$ cat src/rtl/framebuffer_stream_writer_pkg.sv
// Shared AXI encodings and FSM state type for the framebuffer stream writer.
package framebuffer_stream_writer_pkg;

  localparam logic [1:0] AXI_BURST_INCR    = 2'b01;
  localparam logic [1:0] AXI_RESP_OKAY     = 2'b00;
  localparam logic [3:0] AXI_CACHE_DEFAULT = 4'b0011;

  typedef enum logic [2:0] {
    ST_IDLE,
    ST_ADDR,
    ST_DATA,
    ST_RESP,
    ST_DONE
  } wr_state_t;

endpackage

$ cat src/rtl/framebuffer_stream_writer_pixel_packer.sv
// Packs STREAM_WIDTH pixels into DATA_WIDTH beats (first pixel in the low lane) behind
// a single output register, so one beat can drain while the next one fills.
module framebuffer_stream_writer_pixel_packer #(
  parameter int STREAM_WIDTH = 16,
  parameter int DATA_WIDTH   = 32
) (
  input  logic                    aclk,
  input  logic                    resetn,
  input  logic                    in_valid,
  output logic                    in_ready,
  input  logic [STREAM_WIDTH-1:0] in_data,
  output logic                    out_valid,
  input  logic                    out_ready,
  output logic [DATA_WIDTH-1:0]   out_data
);

  localparam int PPB    = DATA_WIDTH / STREAM_WIDTH;
  localparam int FILL_W = (PPB > 1) ? $clog2(PPB) : 1;

  logic [FILL_W-1:0]     fill;
  logic [DATA_WIDTH-1:0] acc;
  logic [DATA_WIDTH-1:0] beat;
  logic                  last_slot;
  logic                  in_fire;

  // The closing pixel of a beat may only enter when the output register is free or draining.
  assign last_slot = (fill == FILL_W'(PPB - 1));
  assign in_ready  = !(last_slot && out_valid && !out_ready);
  assign in_fire   = in_valid && in_ready;

  always_comb begin
    beat = acc;
    beat[DATA_WIDTH-1 -: STREAM_WIDTH] = in_data;
  end

  always_ff @(posedge aclk or negedge resetn) begin
    if (!resetn) begin
      fill      <= '0;
      acc       <= '0;
      out_valid <= 1'b0;
      out_data  <= '0;
    end else begin
      if (out_valid && out_ready) out_valid <= 1'b0;
      if (in_fire) begin
        if (last_slot) begin
          out_data  <= beat;
          out_valid <= 1'b1;
          fill      <= '0;
        end else begin
          acc[fill*STREAM_WIDTH +: STREAM_WIDTH] <= in_data;
          fill <= fill + FILL_W'(1);
        end
      end
    end
  end

endmodule

$ cat src/rtl/framebuffer_stream_writer.sv
// Writes fb_size pixels from an AXIS pixel stream to memory as aligned AXI4 INCR bursts,
// one burst outstanding at a time, and pulses done after the final write response.
module framebuffer_stream_writer
  import framebuffer_stream_writer_pkg::*;
#(
  parameter int STREAM_WIDTH        = 16,
  parameter int DATA_WIDTH          = 32,
  parameter int ADDR_WIDTH          = 32,
  parameter int STRB_WIDTH          = 4,
  parameter int ID_WIDTH            = 8,
  parameter int BURST_LEN           = 16,
  parameter int FB_SIZE_IN_PIXEL_LG = 20
) (
  input  logic                           aclk,
  input  logic                           resetn,
  input  logic                           start,
  input  logic [ADDR_WIDTH-1:0]          fb_addr,
  input  logic [FB_SIZE_IN_PIXEL_LG-1:0] fb_size,
  output logic                           busy,
  output logic                           done,
  output logic                           resp_error,
  output logic                           tlast_error,
  input  logic                           s_axis_tvalid,
  output logic                           s_axis_tready,
  input  logic                           s_axis_tlast,
  input  logic [STREAM_WIDTH-1:0]        s_axis_tdata,
  output logic [ID_WIDTH-1:0]            m_mem_axi_awid,
  output logic [ADDR_WIDTH-1:0]          m_mem_axi_awaddr,
  output logic [7:0]                     m_mem_axi_awlen,
  output logic [2:0]                     m_mem_axi_awsize,
  output logic [1:0]                     m_mem_axi_awburst,
  output logic                           m_mem_axi_awlock,
  output logic [3:0]                     m_mem_axi_awcache,
  output logic [2:0]                     m_mem_axi_awprot,
  output logic                           m_mem_axi_awvalid,
  input  logic                           m_mem_axi_awready,
  output logic [DATA_WIDTH-1:0]          m_mem_axi_wdata,
  output logic [STRB_WIDTH-1:0]          m_mem_axi_wstrb,
  output logic                           m_mem_axi_wlast,
  output logic                           m_mem_axi_wvalid,
  input  logic                           m_mem_axi_wready,
  input  logic [ID_WIDTH-1:0]            m_mem_axi_bid,
  input  logic [1:0]                     m_mem_axi_bresp,
  input  logic                           m_mem_axi_bvalid,
  output logic                           m_mem_axi_bready
);

  localparam int FB_LG    = FB_SIZE_IN_PIXEL_LG;
  localparam int PPB      = DATA_WIDTH / STREAM_WIDTH;
  localparam int PPB_LG   = $clog2(PPB);
  localparam int STRB_LG  = $clog2(STRB_WIDTH);
  localparam int ADDR_LSB = $clog2(BURST_LEN * STRB_WIDTH);
  localparam int BL_W     = $clog2(BURST_LEN) + 1;
  localparam int PIX_W    = $clog2(BURST_LEN * PPB) + 1;
  localparam logic [ADDR_WIDTH-1:0] ADDR_ALIGN_MASK = ~ADDR_WIDTH'((1 << ADDR_LSB) - 1);

  wr_state_t             state_q, state_d;
  logic [ADDR_WIDTH-1:0] addr_q;
  logic [FB_LG-1:0]      beats_left;
  logic [FB_LG-1:0]      pix_total_left;
  logic [FB_LG-1:0]      start_beats;
  logic [BL_W-1:0]       burst_beats_q;
  logic [BL_W-1:0]       w_left;
  logic [BL_W-1:0]       cur_burst;
  logic [PIX_W-1:0]      pix_left;
  logic                  pix_gate;
  logic                  px_fire;
  logic                  w_fire;
  logic                  aw_fire;
  logic                  b_fire;
  logic                  pk_in_ready;
  logic                  pk_out_valid;
  logic [DATA_WIDTH-1:0] pk_out_data;
  logic                  unused_bid;

  assign unused_bid  = ^m_mem_axi_bid;
  assign start_beats = fb_size >> PPB_LG;
  assign cur_burst   = (beats_left > FB_LG'(BURST_LEN)) ? BL_W'(BURST_LEN) : BL_W'(beats_left);

  // Pixels are only admitted while the current burst still has room for them.
  assign pix_gate      = (state_q == ST_DATA) && (pix_left != '0);
  assign s_axis_tready = pix_gate && pk_in_ready;
  assign px_fire       = s_axis_tvalid && s_axis_tready;

  framebuffer_stream_writer_pixel_packer #(
    .STREAM_WIDTH (STREAM_WIDTH),
    .DATA_WIDTH   (DATA_WIDTH)
  ) u_pixel_packer (
    .aclk      (aclk),
    .resetn    (resetn),
    .in_valid  (s_axis_tvalid && pix_gate),
    .in_ready  (pk_in_ready),
    .in_data   (s_axis_tdata),
    .out_valid (pk_out_valid),
    .out_ready (m_mem_axi_wready && (state_q == ST_DATA)),
    .out_data  (pk_out_data)
  );

  assign m_mem_axi_awid    = '0;
  assign m_mem_axi_awaddr  = addr_q;
  assign m_mem_axi_awlen   = 8'(cur_burst - BL_W'(1));
  assign m_mem_axi_awsize  = 3'(STRB_LG);
  assign m_mem_axi_awburst = AXI_BURST_INCR;
  assign m_mem_axi_awlock  = 1'b0;
  assign m_mem_axi_awcache = AXI_CACHE_DEFAULT;
  assign m_mem_axi_awprot  = 3'b000;
  assign m_mem_axi_wdata   = pk_out_data;
  assign m_mem_axi_wstrb   = '1;
  assign m_mem_axi_wvalid  = pk_out_valid && (state_q == ST_DATA);
  assign m_mem_axi_wlast   = m_mem_axi_wvalid && (w_left == BL_W'(1));

  assign aw_fire = m_mem_axi_awvalid && m_mem_axi_awready;
  assign w_fire  = m_mem_axi_wvalid && m_mem_axi_wready;
  assign b_fire  = m_mem_axi_bvalid && m_mem_axi_bready;

  always_ff @(posedge aclk or negedge resetn) begin
    if (!resetn) state_q <= ST_IDLE;
    else         state_q <= state_d;
  end

  always_comb begin
    state_d           = state_q;
    m_mem_axi_awvalid = 1'b0;
    m_mem_axi_bready  = 1'b0;
    done              = 1'b0;
    busy              = (state_q != ST_IDLE);
    case (state_q)
      ST_IDLE: if (start) state_d = (start_beats == '0) ? ST_DONE : ST_ADDR;
      ST_ADDR: begin
        m_mem_axi_awvalid = 1'b1;
        if (m_mem_axi_awready) state_d = ST_DATA;
      end
      ST_DATA: if (w_fire && m_mem_axi_wlast) state_d = ST_RESP;
      ST_RESP: begin
        m_mem_axi_bready = 1'b1;
        if (m_mem_axi_bvalid) state_d = (beats_left == '0) ? ST_DONE : ST_ADDR;
      end
      ST_DONE: begin
        done    = 1'b1;
        state_d = ST_IDLE;
      end
      default: state_d = ST_IDLE;
    endcase
  end

  // The pixel count, not tlast, decides where the frame ends; tlast only feeds the error flag.
  always_ff @(posedge aclk or negedge resetn) begin
    if (!resetn) begin
      addr_q         <= '0;
      beats_left     <= '0;
      pix_total_left <= '0;
      burst_beats_q  <= '0;
      w_left         <= '0;
      pix_left       <= '0;
      resp_error     <= 1'b0;
      tlast_error    <= 1'b0;
    end else begin
      case (state_q)
        ST_IDLE: if (start) begin
          addr_q         <= fb_addr & ADDR_ALIGN_MASK;
          beats_left     <= start_beats;
          pix_total_left <= fb_size & ~FB_LG'(PPB - 1);
          resp_error     <= 1'b0;
          tlast_error    <= 1'b0;
        end
        ST_ADDR: if (aw_fire) begin
          burst_beats_q <= cur_burst;
          w_left        <= cur_burst;
          pix_left      <= PIX_W'(int'(cur_burst) * PPB);
          beats_left    <= beats_left - FB_LG'(cur_burst);
        end
        ST_DATA: begin
          if (px_fire) begin
            pix_left       <= pix_left - PIX_W'(1);
            pix_total_left <= pix_total_left - FB_LG'(1);
            if (s_axis_tlast != (pix_total_left == FB_LG'(1))) tlast_error <= 1'b1;
          end
          if (w_fire) w_left <= w_left - BL_W'(1);
        end
        ST_RESP: if (b_fire) begin
          if (m_mem_axi_bresp != AXI_RESP_OKAY) resp_error <= 1'b1;
          addr_q <= addr_q + (ADDR_WIDTH'(burst_beats_q) << STRB_LG);
        end
        default: ;
      endcase
    end
  end

endmodule

$ cat config.mk
export PLATFORM = asap7
export DESIGN_NAME = framebuffer_stream_writer
export DESIGN_NICKNAME = d
export VERILOG_FILES = /design/src/rtl/framebuffer_stream_writer_pkg.sv /design/src/rtl/framebuffer_stream_writer_pixel_packer.sv /design/src/rtl/framebuffer_stream_writer.sv
export SDC_FILE = /design/constraint.sdc
export NUM_CORES = 1
export LEC_CHECK = 0
export ABC_AREA = 1
export BUFFER_PORTS_ARGS = -buffer_cell BUFx4_ASAP7_75t_R
export CAP_MARGIN = 20
export CORE_MARGIN = 1
export CORE_UTILIZATION = 35
export CORNER = BC
export CTS_CLUSTER_SIZE = 14
export DETAILED_ROUTE_END_ITERATION = 12
export PLACE_DENSITY_LB_ADDON = 0.12
export SYNTH_ARGS = -nofsm -noshare
export SYNTH_HDL_FRONTEND = slang
export SYNTH_SLANG_ARGS = --single-unit
$ cat constraint.sdc
# times in ps, capacitances in fF
create_clock -name aclk -period 370 [get_ports aclk]
set_input_delay 74 -clock aclk [delete_from_list [all_inputs] [get_ports aclk]]
set_output_delay 74 -clock aclk [all_outputs]
set_load 0.5 [all_outputs]
==> impl_metrics.ini, run 1 <==
[detailed_routing]
routed-wl-m3_mm = 1.48
drc = 0
m4_length_um = 249
avgViaCountPerCell = 6.66
num_vias = 9826
drtPass1Iterations = 4
wl_per_cell_um = 2.13
first_iter_violations = 184
ant_nets = 0
totalWireLength_mm = 3.14
top_layer_used = M5
wl_m2_mm = 1.32

[synth]
syn-mean-instance-area_um2 = 0.131
syn_area_um2 = 135
async_reset_ff_share_pct = 100
synth_top_area_share_pct = 39.7
ys_seq_area_share_pct = 39.7
synth_area_leaders = DFFASRHQNx1 (40%), NOR2x1 (8.8%), AO21x1 (6.3%), NAND2x1 (5.7%), OAI21x1 (5.6%)
ys_warn_count = 1
synthFlopType = DFFASRHQNx1
synth_cell_types = 37
synthTopCellsByCount = INVx1 (154), DFFASRHQNx1 (141), NOR2x1 (135), AO21x1 (97), NAND2x1 (88)
yosysMostFrequentCell = INVx1
synth_cells = 1030
yosys.area.top_type = DFFASRHQNx1
synth_seq_cells = 141

[worst_setup_path]
crit_type = flip-flop to output pin
critPathRequiredTime_ps = 296
reg2reg_slack_ps = 95
worst_r2r_path_depth = 8
endpoint_kind = output pin
worstReg2RegStart = pix_left[0]
arrival_ps = 285
r2r_end = u_pixel_packer.out_data[15]
crit_fanout = 4
start_kind = flip-flop

[floorplanning]
die_w_um = 21.6
dieHeight_um = 21.6
core_area_um2 = 380
num_rows = 72
io_pins = 192
start_util_pct = 35.4
die_area_um2 = 467

[layout]
final_area_um2 = 165
num_antenna_cells = 0
drive_gt1_share_pct = 24.0
fin_nets = 1406
instances_no_fill = 1476
syn2layout_area_growth_pct = 22.7
post-route-util_pct = 43.5

[clock_tree]
cts_root_buffer = BUFx4
cts_tree = built
cts_buffers = 17
clkTransAtPathRegs_ps = 13
insertion_delay_ps = 64
cts.sinks = 141
clockBufferDepth = 2
cts_max_level = 4

[placement]
dp_hpwl_mm = 2.36
dpl.cell_count = 1430
dp_slack_ps = 47.2
gp_congestion = 0.569
placed_area_um2 = 157
numPortBuffers = 149

[timing]
drv_slew = 0
final.setup_skew_ps = 4.39
fin_crit_sh_pct = 97.0
worst_slew_pin_slew_ps = 153
setup_ws_ps = 11.0
fin_setup_tns_ps = 0
fin_crit_ps = 359
fmax_ghz = 2.79
maxSlewHeadroom_pct = 52.1
setup_viol = 0
hold_viol = 0

[pwr]
powerDensity_nw_per_um2 = 22700
ir_drop_uv = 4930
leakage_nw = 82.7

[min_path]
holdCritPathClass = input port to async pin

[global_routing]
grt_first_pass_wirelength_mm = 4.80
track_usage_pct = 8.24
grt_pass1_vias = 8990
grt_overflow = 0
grt_max_degree = 80

[job]
max_cap_violations = 0

[run_status]
status = finished, final reports clean
worst max path at each step:
stage,depth (start not counted),slack [ps],end,startpoint
after floorplan,10,86,m_mem_axi_awlen[3],beats_left[16]
after global routing,11,-0.3,m_mem_axi_awlen[3],beats_left[8]
final,11,11,m_mem_axi_awlen[3],beats_left[8]
after CTS,11,0.2,m_mem_axi_awlen[3],beats_left[5]
after global placement,11,50,m_mem_axi_awlen[3],beats_left[16]
after detailed placement,11,47,m_mem_axi_awlen[3],beats_left[16]
flip-flops by register name, indices dropped and copies added (netlist names):
register,flops
u_pixel_packer.out_valid,1
tlast_error,1
beats_left,20
u_pixel_packer.out_data,32
w_left,5
pix_left,6
m_mem_axi_awaddr,30
resp_error,1
state_q,3
u_pixel_packer.fill,1
pix_total_left,20
u_pixel_packer.acc,16
burst_beats_q,5
power breakdown:
part	leakage (nW)	total [W]	internal [W]	switching (W)
logic	61.4	0.00189	0.000917	0.000974
registers	16.2	0.00123	0.000952	0.000278
clock network	5.10	0.000631	0.000349	0.000281
total	82.7	0.00375	0.00222	0.00153
metrics by stage:
stage,total power (W),hold WS [ps]
floorplan,0.00269,36.6
global placement,0.00310,37.9
detailed placement,0.00311,38.1
CTS,0.00377,11.1
global route,0.00390,9.18
finish,0.00375,12.2
layout make-up:
type | instances | area [µm²]
multi-input cells | 657 | 68.5
fillers | 2033 | 215
clock inverters | 11 | 2.76
inverters | 157 | 6.91
well taps | 144 | 4.20
flip-flops and latches | 141 | 53.5
repair buffers | 177 | 17.8
tie cells | 168 | 7.35
clock buffers | 21 | 4.24
worst max-delay path: stages (launching register included):
cell and delay, ps:
DFFASRHQNx1 49, NAND2x1 16, NOR2x1 17, NAND2x2 18
NOR2x2 14, NAND2x1 15, NOR2x1 14, INVx2 9
NAND2x1 12, NOR2x1 12, XOR2x2 26, BUFx4 17
cells by family after synthesis:
family | Yosys count | synth area share (%)
flops | 141 | 39.7
xor+xnor | 26 | 3.10
simple gates | 340 | 24.1
fa+ha+maj | 2 | 0.249
other cells | 2 | 0.0650
buf+inv | 230 | 9.45
compound gates | 289 | 23.3
metal layers:
layer / vias to the layer above / global-route usage (%)
M5: 0 / 1.89
M7: - / 0
M2: 5524 / 19.9
M4: 118 / 2.87
M3: 447 / 15.8
M6: 0 / 0
M1: 3737 / -
timing repair:
| action | 4_1_cts | 5_1_grt |
|---|---|---|
| pin swaps | 2 | 7 |
| resized for setup | 0 | 1 |
| hold endpoints to repair | 0 | 0 |
| setup buffers | 10 | 4 |
| setup endpoints to repair | 2 | 2 |
| hold buffers | 0 | 0 |
cells in the final DEF (no fill, tap or decap), types with 9 or more instances in the layout:
master / instances
TIELOx1: 19
INVx1: 154
NAND3x1: 15
AND4x1: 9
OAI21x1: 65
DFFASRHQNx1: 141
OA21x2: 40
AO21x1: 97
OAI22x1: 11
NOR2x1: 133
AOI22x1: 22
XOR2x2: 23
AOI21x1: 34
TIEHIx1: 149
NOR3x1: 10
NAND2x1: 88
AND2x2: 29
BUFx3: 26
AND3x1: 33
BUFx10: 16
AO32x1: 12
BUFx4: 150
Power figures use the tool's default switching activity.
==> inputs of run 2 (changes only) <==
==> constraint.sdc (replaced) <==
# times in ps, capacitances in fF
create_clock -name aclk -period 370 [get_ports aclk]
set_input_delay 74 -clock aclk [delete_from_list [all_inputs] [get_ports aclk]]
set_output_delay 74 -clock aclk [all_outputs]
set_load 2 [all_outputs]
==> run 2 against run 1 <==
Highest routed layer unchanged. Register-to-register slack hardly changed. Non-clock buffer count is 2 higher. Critical path depth stayed put. First-iteration DRC count is 1.6% lower. Cell count is 0.14% higher. Routed wire length hardly changed. Worst setup slack better by 3.1 ps. Via count hardly changed. Largest power group unchanged.
==> impl_metrics.ini, run 2 (synthesized netlist as in run 1, its figures left out) <==
[run_status]
status = finished, final reports clean

[layout]
largest_reg_flops = 32
drive_gt1_share_pct = 24.4
num_antenna_cells = 0
final_common_cell = INVx1
fill_cells = 2028
syn2layout_area_growth_pct = 22.5
post-route-util_pct = 43.4
register_area_um2 = 53.5
multi_input_area_um2 = 68.6
largest-register = u_pixel_packer.out_data
fin_nets = 1408
final_cell_mix = INVx1 (153), TIEHIx1 (149), BUFx4 (149)

[timing]
rsz0062_at_grt = no
fin_setup_tns_ps = 0
maxSlewHeadroom_pct = 6.67
fin_crit_ps = 356
setup_ws_ps = 14.1
drv_slew = 0
timing.hold.ws_ps = 14.9
fin_crit_sh_pct = 96.2
hold_viol = 0
worst_slew_pin_slew_ps = 299
final.setup_skew_ps = 8.37
fmax_ghz = 2.81
setup_viol = 0

[floorplanning]
num_rows = 72
die_w_um = 21.6
io_pins = 192
core_area_um2 = 380
start_util_pct = 35.4
die_area_um2 = 467
dieHeight_um = 21.6

[pwr]
internal-power_w = 0.00222
combPwrFrac_pct = 51.4
clock_power_share_pct = 16.3
netSwitchingPower_w = 0.00160
p_seq_share_pct = 32.4
switching_share_pct = 41.8
ir_drop_uv = 4790
leakage_nw = 82.9
powerDensity_nw_per_um2 = 23200

[clock_tree]
insertion_delay_ps = 70
cts_buffers = 17
cts.sinks = 141
cts_tree = built
clkTransAtPathRegs_ps = 13
cts_root_buffer = BUFx4
cts_max_level = 4
clockBufferDepth = 2

[global_routing]
grt_first_pass_wirelength_mm = 4.81
grt_max_degree = 82
grt_pass1_vias = 9056
grt_overflow = 0
track_usage_pct = 8.40

[job]
max_cap_violations = 0

[worst_setup_path]
critPathRequiredTime_ps = 296
crit_type = flip-flop to output pin
start_kind = flip-flop
path_delay_family = simple AND/OR/NAND/NOR gates
arrival_ps = 282
max_stage_delay_ps = 45
endpoint_kind = output pin
crit_chain = NAND2x1 > NOR2x1 > NAND2x2 > NOR2x2 > NAND2x2 > NOR2x1 > INVx2 > NAND2x2 > NOR2x1 > XOR2x2 > BUFx4f
critical_path_buf_inv_count = 2
slowest_stage = DFFASRHQNx1
crit_fanout = 3

[detailed_routing]
drc = 0
totalWireLength_mm = 3.14
first_iter_violations = 181
drtPass1Iterations = 6
num_vias = 9817
avgViaCountPerCell = 6.64
wl_per_cell_um = 2.13
ant_nets = 0

[min_path]
holdCritPathClass = input port to async pin

[placement]
gp_congestion = 0.568
numPortBuffers = 149
dp_hpwl_mm = 2.38
dp_slack_ps = 46.8
## run 2: cell count changes in the layout (fill, tap and decap cells not counted), sizes merged
cell | previous run | this run
BUF | 198 | 201
INV | 161 | 162
CKINVDC | 7 | 5
## run 2: worst paths after layout
| kind | from | cells after the start | endpoint | slack (ps) |
|---|---|---|---|---|
| setup / recovery | beats_left[10] | 11 | m_mem_axi_awlen[3] | 14 |
| hold / removal | resetn | 1 | beats_left[8] | 15 |
| setup reg to reg | pix_left[0] | 8 | u_pixel_packer.out_data[10] | 95 |
| hold reg to reg | beats_left[15] | 1 | beats_left[15] | 39 |
| max in group asynchronous | resetn | 2 | u_pixel_packer.acc[7] | 247 |
| min in group aclk | fb_size[6] | 3 | beats_left[5] | 24 |
## run 2: worst register-to-register path: cells and delay by family (launching register included)
family	cells	stage delay, ps
buf+inv	1	46
simple gates	5	122
compound gates	2	34
flops	1	59
## run 2: layer usage
layer / vias up / routed length [µm] / GRT usage [%]
M1: 3741 / - / -
M2: 5509 / 1320 / 19.9
M3: 437 / 1450 / 15.6
M4: 130 / 260 / 3.14
M5: 0 / 114 / 2.78
M6: 0 / 0 / 0
M7: - / 0 / 0
## run 2: cell type report
cell class,count,area share (%)
Inverter,157,4.20
Multi-Input combinational cell,657,41.6
Clock buffer,22,2.64
Sequential cell,141,32.4
Clock inverter,10,1.30
Tie cell,168,4.46
Timing Repair Buffer,179,10.9
Tap cell,144,2.55
## run 2: power groups by stage
stage          Sequential [W]  Clock, W  Combinational [W]
5_1_grt               0.00126  0.000656            0.00207
3_3_place_gp          0.00125         0            0.00193
2_1_floorplan         0.00120         0            0.00156
4_1_cts               0.00124  0.000635            0.00197
3_5_place_dp          0.00125         0            0.00193
6_report              0.00124  0.000622            0.00196
## run 2: what timing repair did
item | in CTS | in global routing
hold buffers | 0 | 0
setup buffers | 10 | 5
endpoints found under the hold margin | 0 | 0
resized for setup | 2 | 3
pin swaps | 5 | 8
endpoints found under the setup margin | 3 | 2
## run 2: through the flow
step | cell area, µm² | instances | power [W]
2_1_floorplan | 142 | 1196 | 0.00277
3_3_place_gp | 157 | 1431 | 0.00318
4_1_cts | 164 | 1473 | 0.00384
5_1_grt | 165 | 1478 | 0.00398
3_5_place_dp | 157 | 1431 | 0.00319
6_report | 165 | 1478 | 0.00382
==> inputs of run 3 (changes only) <==
==> constraint.sdc (replaced) <==
# times in ps, capacitances in fF
create_clock -name aclk -period 370 [get_ports aclk]
set_input_delay 74 -clock aclk [delete_from_list [all_inputs] [get_ports aclk]]
set_output_delay 74 -clock aclk [all_outputs]
set_load 5 [all_outputs]
==> run 3 against run 2 <==
Via count is 0.83% lower. Flip-flop and latch count stayed put. Global-route usage is 0.16 points lower. Routed wire length is 0.13% lower. Register-to-register slack hardly changed. Clock power is 7.7% lower. Combinational power is 9% higher. Count of clock-buffer cells in the layout is 3 lower. Sequential power hardly changed. Non-clock buffer count is 1 higher. Hold slack better by 11 ps. Critical endpoint unchanged. Largest cell class unchanged. Largest power group unchanged.
==> impl_metrics.ini, run 3 (synthesized netlist as in run 1, its figures left out) <==
[detailed_routing]
drtPass1Iterations = 4
num_vias = 9736
ant_nets = 0
routed-wl-m3_mm = 1.47
totalWireLength_mm = 3.14
drc = 0
wl_m2_mm = 1.30
first_iter_violations = 128
m4_length_um = 262
wl_per_cell_um = 2.12
avgViaCountPerCell = 6.59

[timing]
fmax_ghz = 2.82
fin_setup_tns_ps = 0
fin_crit_sh_pct = 95.9
hold_viol = 0
drv_slew = 0
fin_crit_ps = 355
maxSlewHeadroom_pct = 60.6
worst_slew_pin_slew_ps = 126
rsz0062_at_grt = no
final.setup_skew_ps = 4.07
setup_viol = 0

[pwr]
leakage_nw = 82.6
ir_drop_uv = 4990
powerDensity_nw_per_um2 = 23900

[floorplanning]
io_pins = 192
start_util_pct = 35.4
die_area_um2 = 467
dieHeight_um = 21.6
core_area_um2 = 380
num_rows = 72
die_w_um = 21.6

[worst_setup_path]
crit_type = flip-flop to output pin
endpoint_kind = output pin
worst_r2r_path_depth = 8
crit_fanout = 4
r2r_end = u_pixel_packer.out_data[10]
worstReg2RegStart = pix_left[0]
critPathRequiredTime_ps = 296
start_kind = flip-flop
critPathLaunch = beats_left[9]
arrival_ps = 281
reg2reg_slack_ps = 95

[min_path]
min-delay-start = s_axis_tdata[6]
hold_path_end = u_pixel_packer.out_data[22]
holdCritPathClass = input port to flip-flop
hold_depth = 2

[placement]
gp_congestion = 0.569
numPortBuffers = 149
dp_hpwl_mm = 2.39
dpl.cell_count = 1431

[clock_tree]
cts_root_buffer = BUFx4
clockBufferDepth = 2
clkTransAtPathRegs_ps = 15
cts_max_level = 4
cts_tree = built
cts.sinks = 141
insertion_delay_ps = 64
cts_buffers = 17
cts_hold_buf = 0

[layout]
multi_input_area_um2 = 68.6
fin_nets = 1409
final_cell_mix = INVx1 (154), TIEHIx1 (149), BUFx4 (149)
largest_reg_flops = 32
drive_gt1_share_pct = 24.3
syn2layout_area_growth_pct = 22.1
num_antenna_cells = 0
register_area_um2 = 53.5
fill_cells = 2055
largest-register = u_pixel_packer.out_data
instances_no_fill = 1478
final_common_cell = INVx1

[global_routing]
grt_overflow = 0
track_usage_pct = 8.24
grt_first_pass_wirelength_mm = 4.79
grt_pass1_vias = 9090
grt_max_degree = 54

[run_status]
status = finished, final reports clean

[job]
max_cap_violations = 0
==> run 3: routing by layer <==
layer	track usage (%)	part of all wire (%)	up-vias
M7	0	0	-
M6	0	0	0
M5	2.05	3.1	0
M4	2.93	8.3	118
M3	15.7	47	439
M2	19.7	42	5437
M1	-	-	3742
==> run 3: what timing repair did <==
action                                 4_1_cts  5_1_grt
resized for setup                            1        3
pin swaps                                    7        6
endpoints found under the hold margin        0        0
setup endpoints to repair                    3        1
setup buffers                               14        2
==> run 3: worst max path at each step <==
| stage | endpoint |
|---|---|
| after detailed placement | m_mem_axi_awlen[3] |
| after global placement | m_mem_axi_awlen[3] |
| after CTS | m_mem_axi_awlen[3] |
| after floorplan | m_mem_axi_awlen[3] |
| final | m_mem_axi_awlen[3] |
| after global routing | m_mem_axi_awlen[3] |
==> run 3: cell type report <==
class	count	area share (%)
Multi-Input combinational cell	657	41.7
Sequential cell	141	32.5
Timing Repair Buffer	180	11.0
Tie cell	168	4.47
Inverter	157	4.20
Tap cell	144	2.55
Clock buffer	19	2.24
Clock inverter	12	1.27
==> run 3: metrics by stage <==
stage	power (W)	setup WS (ps)	cell area [µm²]	hold slack [ps]	util [%]
after detailed placement	0.00335	41.2	157	38.0	41.3
after CTS	0.00396	3.20	164	22.4	43.2
after global placement	0.00334	42.5	157	37.8	41.3
after global routing	0.00408	3.01	164	22.2	43.3
final	0.00394	15.1	164	26.4	43.3
after floorplan	0.00292	67.7	142	36.6	-
==> run 3: critical path, cell delays in order, from the launching register on <==
cell and delay (ps):
DFFASRHQNx1 45, NAND2x1 19, NOR2x1 18, NAND2x2 18, NOR2x2 14, NAND2x2 11, NOR2x1 14, INVx2 11
NAND2x2 9, NOR2x1 11, XOR2x2 26, BUFx4f 15
==> run 3: power breakdown <==
| part | internal (W) | total, W | switching (W) | leakage [nW] |
|---|---|---|---|---|
| sequential | 0.000951 | 0.00123 | 0.000280 | 16.2 |
| clock | 0.000303 | 0.000574 | 0.000271 | 4.48 |
| combinational | 0.000926 | 0.00213 | 0.00120 | 61.8 |
